<file path="config.mk">
export PLATFORM = ihp-sg13g2
export DESIGN_NAME = imem_fetch_ctrl
export DESIGN_NICKNAME = d
export VERILOG_FILES = /design/src/rtl/imem_fetch_ctrl.sv
export SDC_FILE = /design/constraint.sdc
export NUM_CORES = 1
export LEC_CHECK = 0
export ABC_CLOCK_PERIOD_IN_PS = 1820
export BUFFER_PORTS_ARGS = -buffer_cell sg13g2_buf_2
export CAP_MARGIN = 15
export CORE_AREA = 35 35 156 159
export DETAILED_ROUTE_END_ITERATION = 16
export DIE_AREA = 0 0 191 194
export PLACE_DENSITY_LB_ADDON = 0.12
export SLEW_MARGIN = 20
export SYNTH_ARGS = -nofsm -noshare
export SYNTH_HDL_FRONTEND = slang
export SYNTH_SLANG_ARGS = --single-unit
</file>
<file path="constraint.sdc">
create_clock -name clk -period 1.82 [get_ports clk]
set_input_delay 0.546 -clock clk [delete_from_list [all_inputs] [get_ports clk]]
set_output_delay 0.546 -clock clk [all_outputs]
set_load 0.005 [all_outputs]
</file>
<file path="src/rtl/imem_fetch_ctrl.sv">
// Instruction memory sequencer: boot-time LOAD of program words, then RUN-phase
// PC ownership with one fetch per cycle, stall hold and redirect bubbles.
module imem_fetch_ctrl #(
  parameter int unsigned DEPTH     = 1024,
  parameter logic [31:0] RESET_PC  = 32'h0000_0000,
  parameter logic [31:0] NOP       = 32'h0000_0013,
  parameter bit          SKIP_LOAD = 1'b0
) (
  input  logic        clk,
  input  logic        rst_n,
  input  logic        ld_valid,
  output logic        ld_ready,
  input  logic [31:0] ld_data,
  input  logic        ld_last,
  input  logic        stall,
  input  logic        redirect,
  input  logic [31:0] redirect_pc,
  output logic [31:0] mem_addr,
  output logic        mem_we,
  output logic [31:0] mem_wdata,
  input  logic [31:0] mem_rdata,
  output logic [31:0] if_pc,
  output logic [31:0] if_instr,
  output logic        if_valid,
  output logic        running
);

  localparam int unsigned AW = $clog2(DEPTH);
  localparam int unsigned BW = AW + 2;

  typedef enum logic {
    ST_LOAD = 1'b0,
    ST_RUN  = 1'b1
  } state_t;

  state_t          r_state;
  state_t          w_state_nxt;
  logic [AW-1:0]   r_wr_ptr;
  logic [AW-1:0]   w_wr_ptr_nxt;
  logic [BW-1:0]   r_pc;
  logic [BW-1:0]   w_pc_nxt;
  logic [BW-1:0]   r_if_pc;
  logic [BW-1:0]   w_if_pc_nxt;
  logic [31:0]     r_if_instr;
  logic [31:0]     w_if_instr_nxt;
  logic            r_if_valid;
  logic            w_if_valid_nxt;
  logic            w_unused;

  // PC is kept modulo DEPTH*4; address bits above that and the byte offset are dropped.
  assign w_unused = ^{redirect_pc[31:BW], redirect_pc[1:0]};

  // State and datapath registers.
  always_ff @(posedge clk) begin
    if (!rst_n) begin
      r_state    <= SKIP_LOAD ? ST_RUN : ST_LOAD;
      r_wr_ptr   <= '0;
      r_pc       <= BW'(RESET_PC);
      r_if_pc    <= '0;
      r_if_instr <= NOP;
      r_if_valid <= 1'b0;
    end else begin
      r_state    <= w_state_nxt;
      r_wr_ptr   <= w_wr_ptr_nxt;
      r_pc       <= w_pc_nxt;
      r_if_pc    <= w_if_pc_nxt;
      r_if_instr <= w_if_instr_nxt;
      r_if_valid <= w_if_valid_nxt;
    end
  end

  // Next-state, fetch decision and memory-port drive.
  always_comb begin
    w_state_nxt    = r_state;
    w_wr_ptr_nxt   = r_wr_ptr;
    w_pc_nxt       = r_pc;
    w_if_pc_nxt    = r_if_pc;
    w_if_instr_nxt = r_if_instr;
    w_if_valid_nxt = r_if_valid;
    ld_ready       = 1'b0;
    mem_we         = 1'b0;
    mem_wdata      = '0;
    mem_addr       = 32'(r_pc);

    unique case (r_state)
      ST_LOAD: begin
        ld_ready  = 1'b1;
        mem_addr  = 32'({r_wr_ptr, 2'b00});
        mem_wdata = ld_data;
        // A write in the reset cycle must not land in memory.
        mem_we    = ld_valid & rst_n;
        if (ld_valid) begin
          w_wr_ptr_nxt = r_wr_ptr + AW'(1);
          if (ld_last || (r_wr_ptr == AW'(DEPTH - 1))) begin
            w_state_nxt = ST_RUN;
          end
        end
      end
      ST_RUN: begin
        if (redirect) begin
          w_pc_nxt       = {redirect_pc[BW-1:2], 2'b00};
          w_if_pc_nxt    = r_pc;
          w_if_instr_nxt = NOP;
          w_if_valid_nxt = 1'b0;
        end else if (!stall) begin
          w_pc_nxt       = r_pc + BW'(4);
          w_if_pc_nxt    = r_pc;
          w_if_instr_nxt = mem_rdata;
          w_if_valid_nxt = 1'b1;
        end
      end
      default: begin
        w_state_nxt = ST_LOAD;
      end
    endcase
  end

  assign if_pc    = 32'(r_if_pc);
  assign if_instr = r_if_instr;
  assign if_valid = r_if_valid;
  assign running  = (r_state == ST_RUN);

endmodule

</file>
==> impl_metrics.py, run 1 <==
metrics = {
    "run_status": {
        "outcome": "complete, but fails checks",
        "violations": "max-fanout violations",
    },
    "worst_setup_path": {
        "r2r_cells": 7,
        "cp_data_arrival_time_ps": 1120,
        "start_kind": "register",
        "reg2reg_from": "running",
        "crit_start": "running",
        "end_kind": "output port",
        "required_ps": 1270,
        "cpMostUsedCell": "buf_2",
        "reg2reg_slack_ps": 440,
        "slowest_delay_ps": 210,
        "worstPathMaxFanout": 8,
        "crit_chain": "buf_2 > buf_2 > nand2_1 > o21ai_1 > buf_2",
        "regToRegEndpoint": "if_instr[20]",
        "critPathCapture": "mem_addr[11]",
        "cp_slowest_cell": "dfrbpq_1",
        "crit_type": "register to output port",
    },
    "floorplan": {
        "coreArea_sq_mm": 0.0146,
        "rows": 32,
        "n_tap_cell": 0,
        "initial_core_util_pct": 44.1,
        "dieArea_sq_mm": 0.0371,
        "fp.dieH_um": 194,
        "io_pins": 234,
        "die_x_um": 191,
    },
    "sta": {
        "hold_viol": 0,
        "skew_ps": 5.05,
        "fmax_mhz": 601,
        "finalSetupViolations": 0,
        "drv_fanout": 1,
        "finalWorstSetupSlack_ps": 155,
        "max_slew_margin_pct": 89.9,
        "fin_tns_setup_ps": 0,
        "fin_crit_sh_pct": 91.5,
        "maxSlewViolCount": 0,
        "tightest_slew_ps": 254,
        "rsz0062_at_grt": "no",
        "period_needed_ps": 1660,
    },
    "final_layout": {
        "final_layout_size_suffix_gt1_share_pct": 27.1,
        "layout_common_cells": "buf_2 (170), dfrbpq_1 (64), tiehi (64)",
        "fillers": 834,
        "final_common_cell": "buf_2",
        "stdcell_count": 697,
        "synthToLayoutAreaGrowth_pct": 37.2,
        "nets": 801,
        "antenna_cells": 0,
        "final_area_sq_mm": 0.00887,
    },
    "global_route": {
        "grt_pass1_wl_mm": 29.1,
        "grt_max_degree": 17,
        "grt-ovfl-total": 0,
        "track_usage_pct": 7.53,
        "grt_pass1_vias": 3582,
        "antenna_found_initial": 0,
    },
    "detailed_routing": {
        "wirelength_mm": 21.2,
        "avgViaCountPerCell": 4.94,
        "drtIter0Drc": 189,
        "ant_nets": 0,
        "wl_per_cell_um": 30.4,
        "vias": 3442,
        "drt_pass1_iterations": 4,
        "drc": 0,
    },
    "power_and_ir_drop": {
        "power_leakage_nw": 400,
        "finalPower_mw": 3.36,
        "max-vdd-ir-drop_mv": 12.0,
        "p_per_area_mw_per_mm2": 379,
    },
    "synth": {
        "synth_top_area_share_pct": 48.5,
        "ys_ff_latch": 64,
        "ys_seq_area_share_pct": 48.5,
        "yosysUniqueCellTypes": 29,
        "syn_area_per_cell_sq_um": 14.8,
        "synth_cells": 436,
        "synth_area_leaders": "dfrbpq_1 (49%), buf_1 (7.3%), a21oi_1 (7.2%), nand2_1 (6.7%), nand3_1 (4.9%)",
        "syn_area_sq_mm": 0.00646,
        "synth_warnings": 1,
        "synth_top_area_cell": "dfrbpq_1",
    },
    "hold_path": {
        "hold_start": "if_instr[16]",
        "min_path_type": "register to register",
    },
    "run": {
        "drv_cap": 0,
    },
    "cts": {
        "cts-root-buf": "buf_4",
        "insertion_delay_ps": 330,
        "cts_max_path_buffers": 2,
        "holdBufCountCts": 0,
        "h-tree-depth": 4,
        "cts_setup_buffers": 0,
        "cts_tree": "done",
        "cts-buffers-inserted": 17,
        "clkSinkCount": 64,
        "path_clk_slew_ps": 30,
        "cts_resized": 0,
    },
    "placement": {
        "pre_cts_slack_ps": 223,
        "portBuffers": 167,
        "gp_congestion": 0.589,
        "dp_cells": 680,
        "placed_area_sq_mm": 0.00847,
        "hpwl_mm": 18.4,
    },
}
-- logic make-up after synthesis --
kind of cell / synth area share [%]
AO/OA/AOI/OAI: 11.2
XOR/XNOR: 2.25
buffers and inverters: 10.3
flip-flops: 48.5
multiplexers: 1.97
other: 0.225
AND/OR/NAND/NOR: 25.5
-- through the flow --
| step | hold WS [ps] | utilization (%) |
|---|---|---|
| after floorplan | 281 | - |
| after global placement | 281 | 57.9 |
| after detailed placement | 287 | 57.9 |
| after CTS | 296 | 60.6 |
| final | 292 | 60.6 |
| after global routing | 310 | 60.6 |
-- metal layers --
| layer | routed length [um] | GRT usage (%) | vias up |
|---|---|---|---|
| Metal5 | 0 | 0 | - |
| Metal2 | 11400 | 18.8 | 1509 |
| Metal1 | - | - | 1884 |
| Metal3 | 9430 | 12.0 | 49 |
| Metal4 | 315 | 0 | 0 |
-- registers in the layout, summed over array words and instances (netlist names) --
name and count:
r_pc 10, running 1, if_valid 1, if_instr 32
r_if_pc 10, r_wr_ptr 10
-- cell usage after synthesis --
cell type  count
a22oi_1        2
or4_1          1
nor2b_1       35
nor3_1         9
nor2_1        21
a21oi_1       51
a221oi_1       3
nand3_1       35
nor4_2         1
o21ai_1       20
xnor2_1        8
nand2b_1       5
and2_1         5
inv_1          8
buf_8          3
tiehi          1
mux2_1         7
and3_1         2
tielo          1
nand2b_2       1
nor4_1         9
a21o_1         1
nand4_1        6
xor2_1         2
nand3b_1       1
nand2_1       60
buf_1         65
dfrbpq_1      64
buf_2          9
-- critical path: cells and delay by family, from the launching register on --
family | cells | cell delay [ps]
AOI/OAI and AO/OA | 1 | 70
buffers and inverters | 3 | 400
DFF | 1 | 210
and+or+nand+nor | 1 | 110
-- where the power goes --
part	total, mW	internal (mW)	switching (mW)
Clock	1.05	0.662	0.391
Sequential	1.97	1.94	0.0210
Combinational	0.341	0.152	0.189
-- worst min path at each step --
stage	slack, ps	to	cells past startpoint
2_1_floorplan	280	if_instr[10]	2
3_3_place_gp	280	if_instr[28]	2
3_5_place_dp	290	if_instr[11]	2
4_1_cts	300	if_instr[11]	2
5_1_grt	310	if_instr[14]	2
6_report	290	if_instr[16]	2
-- cell type report --
type / instances / area (sq um) / share of cell area [%]
timing repair buffer: 215 / 1870 / 21.1
multi-input combinational: 285 / 2640 / 29.8
clock buffer: 17 / 392 / 4.42
inverter: 8 / 43.5 / 0.491
tie: 108 / 784 / 8.84
sequential: 64 / 3140 / 35.4
Power figures use the tool's default switching activity.
==> run 2, diff against run 1 <==
Settings changed: ABC_CLOCK_PERIOD_IN_PS 1820 to 1700, REMOVE_ABC_BUFFERS set to 1, TNS_END_PERCENT set to 20.
Clock period 1.82 ns to 1.7 ns, I/O delays scaled along.
==> impl_metrics.py, run 2 (same netlist as run 1, synthesis figures left out) <==
metrics = {
    "detailed_routing": {
        "drt_pass1_iterations": 4,
        "wl_metal2_mm": 11.3,
        "wl_per_cell_um": 30.2,
        "wl_metal3_mm": 9.36,
        "vias": 3443,
        "avgViaCountPerCell": 4.95,
        "wirelength_mm": 21.0,
        "drtIter0Drc": 173,
        "ant_nets": 0,
        "metal4_length_um": 351,
        "drc": 0,
    },
    "final_layout": {
        "largest_reg_flops": 32,
        "regArea_sq_mm": 0.00314,
        "final_util_pct": 60.6,
        "synthToLayoutAreaGrowth_pct": 37.4,
        "final_area_sq_mm": 0.00887,
        "nets": 799,
        "final_layout_size_suffix_gt1_share_pct": 28.1,
        "fillers": 823,
        "final_common_cell": "buf_2",
        "layout_common_cells": "buf_2 (174), dfrbpq_1 (64), tiehi (64)",
        "multi_input_area_sq_mm": 0.00264,
        "antenna_cells": 0,
    },
    "cts": {
        "insertion_delay_ps": 330,
        "cts_tree": "done",
        "h-tree-depth": 4,
        "cts_max_path_buffers": 2,
        "clkSinkCount": 64,
        "cts-buffers-inserted": 17,
        "cts-root-buf": "buf_4",
        "holdBufCountCts": 0,
        "path_clk_slew_ps": 30,
        "cts_setup_buffers": 0,
    },
    "floorplan": {
        "n_tap_cell": 0,
        "initial_core_util_pct": 44.1,
        "dieArea_sq_mm": 0.0371,
        "coreArea_sq_mm": 0.0146,
        "rows": 32,
        "io_pins": 234,
        "die_x_um": 191,
        "fp.dieH_um": 194,
    },
    "sta": {
        "finalWorstSetupSlack_ps": 106,
        "period_needed_ps": 1590,
        "max_slew_margin_pct": 88.6,
        "hold_viol": 0,
        "maxSlewViolCount": 0,
        "rsz0062_at_grt": "no",
        "fin_crit_sh_pct": 93.8,
        "skew_ps": 3.04,
        "fmax_mhz": 627,
        "timing.hold.ws_ps": 293,
        "fin_tns_setup_ps": 0,
        "tightest_slew_ps": 285,
        "drv_fanout": 1,
        "finalSetupViolations": 0,
    },
    "worst_setup_path": {
        "crit_chain": "buf_2 > buf_2 > mux2_1 > buf_2",
        "worstPathMaxFanout": 6,
        "end_kind": "output port",
        "slowest_delay_ps": 230,
        "required_ps": 1190,
        "start_kind": "register",
        "cp_slowest_cell": "dfrbpq_1",
        "path_delay_family": "buffers and inverters",
        "critical_path_buf_inv_count": 3,
        "cp_data_arrival_time_ps": 1080,
        "cpMostUsedCell": "buf_2",
        "crit_type": "register to output port",
    },
    "placement": {
        "portBuffers": 167,
        "gp_congestion": 0.565,
        "hpwl_mm": 18.3,
        "placed_area_sq_mm": 0.00846,
        "pre_cts_slack_ps": 135,
    },
    "power_and_ir_drop": {
        "power_leakage_nw": 399,
        "p_per_area_mw_per_mm2": 404,
        "max-vdd-ir-drop_mv": 8.41,
    },
    "hold_path": {
        "min_path_type": "register to register",
    },
    "global_route": {
        "grt_pass1_wl_mm": 29.1,
        "grt-ovfl-total": 0,
        "track_usage_pct": 7.47,
        "grt_max_degree": 17,
        "antenna_found_initial": 0,
        "grt_pass1_vias": 3569,
    },
    "run_status": {
        "violations": "max-fanout violations",
        "outcome": "complete, but fails checks",
    },
    "run": {
        "drv_cap": 0,
    },
}
-- run 2: timing repair --
action	4_1_cts	5_1_grt
endpoints found under the hold margin	0	0
setup endpoints to repair	8	14
resized for setup	2	5
-- run 2: worst register-to-register path, delay by kind of cell (launching register included) --
family	cells	stage delay, ps
flip-flops	1	230
AO/OA/AOI/OAI	2	220
AND/OR/NAND/NOR	1	120
buffers and inverters	4	590
-- run 2: routing by layer --
layer   part of all wire [%]  track usage, %
Metal2                    54            18.8
Metal3                    45            11.8
Metal4                   1.7               0
Metal5                     0               0
-- run 2: final cells by class --
cell class	count	area share, %
Inverter	8	0.491
Clock buffer	17	4.42
Multi-Input combinational cell	285	29.8
Sequential cell	64	35.3
Tie cell	108	8.83
Timing Repair Buffer	213	21.1
-- run 2: path summary, 6_finish.rpt --
path         slack [ps]  cells past startpoint            to    startpoint
max                 110                      4   mem_addr[7]       running
max reg2reg         410                      7  if_instr[13]       running
min                 290                      2  if_instr[21]  if_instr[21]
min reg2reg         290                      2  if_instr[21]  if_instr[21]
-- run 2: report_power, final --
| group | total [mW] | internal, mW | switching [mW] |
|---|---|---|---|
| logic | 0.366 | 0.165 | 0.201 |
| registers | 2.10 | 2.08 | 0.0219 |
| clock network | 1.11 | 0.707 | 0.407 |
| total | 3.58 | 2.95 | 0.629 |
-- run 2: metrics by stage --
stage,cells,power [mW]
6_report,695,3.58
5_1_grt,695,3.72
4_1_cts,695,3.60
3_5_place_dp,678,2.48
3_3_place_gp,678,2.47
2_1_floorplan,465,2.27
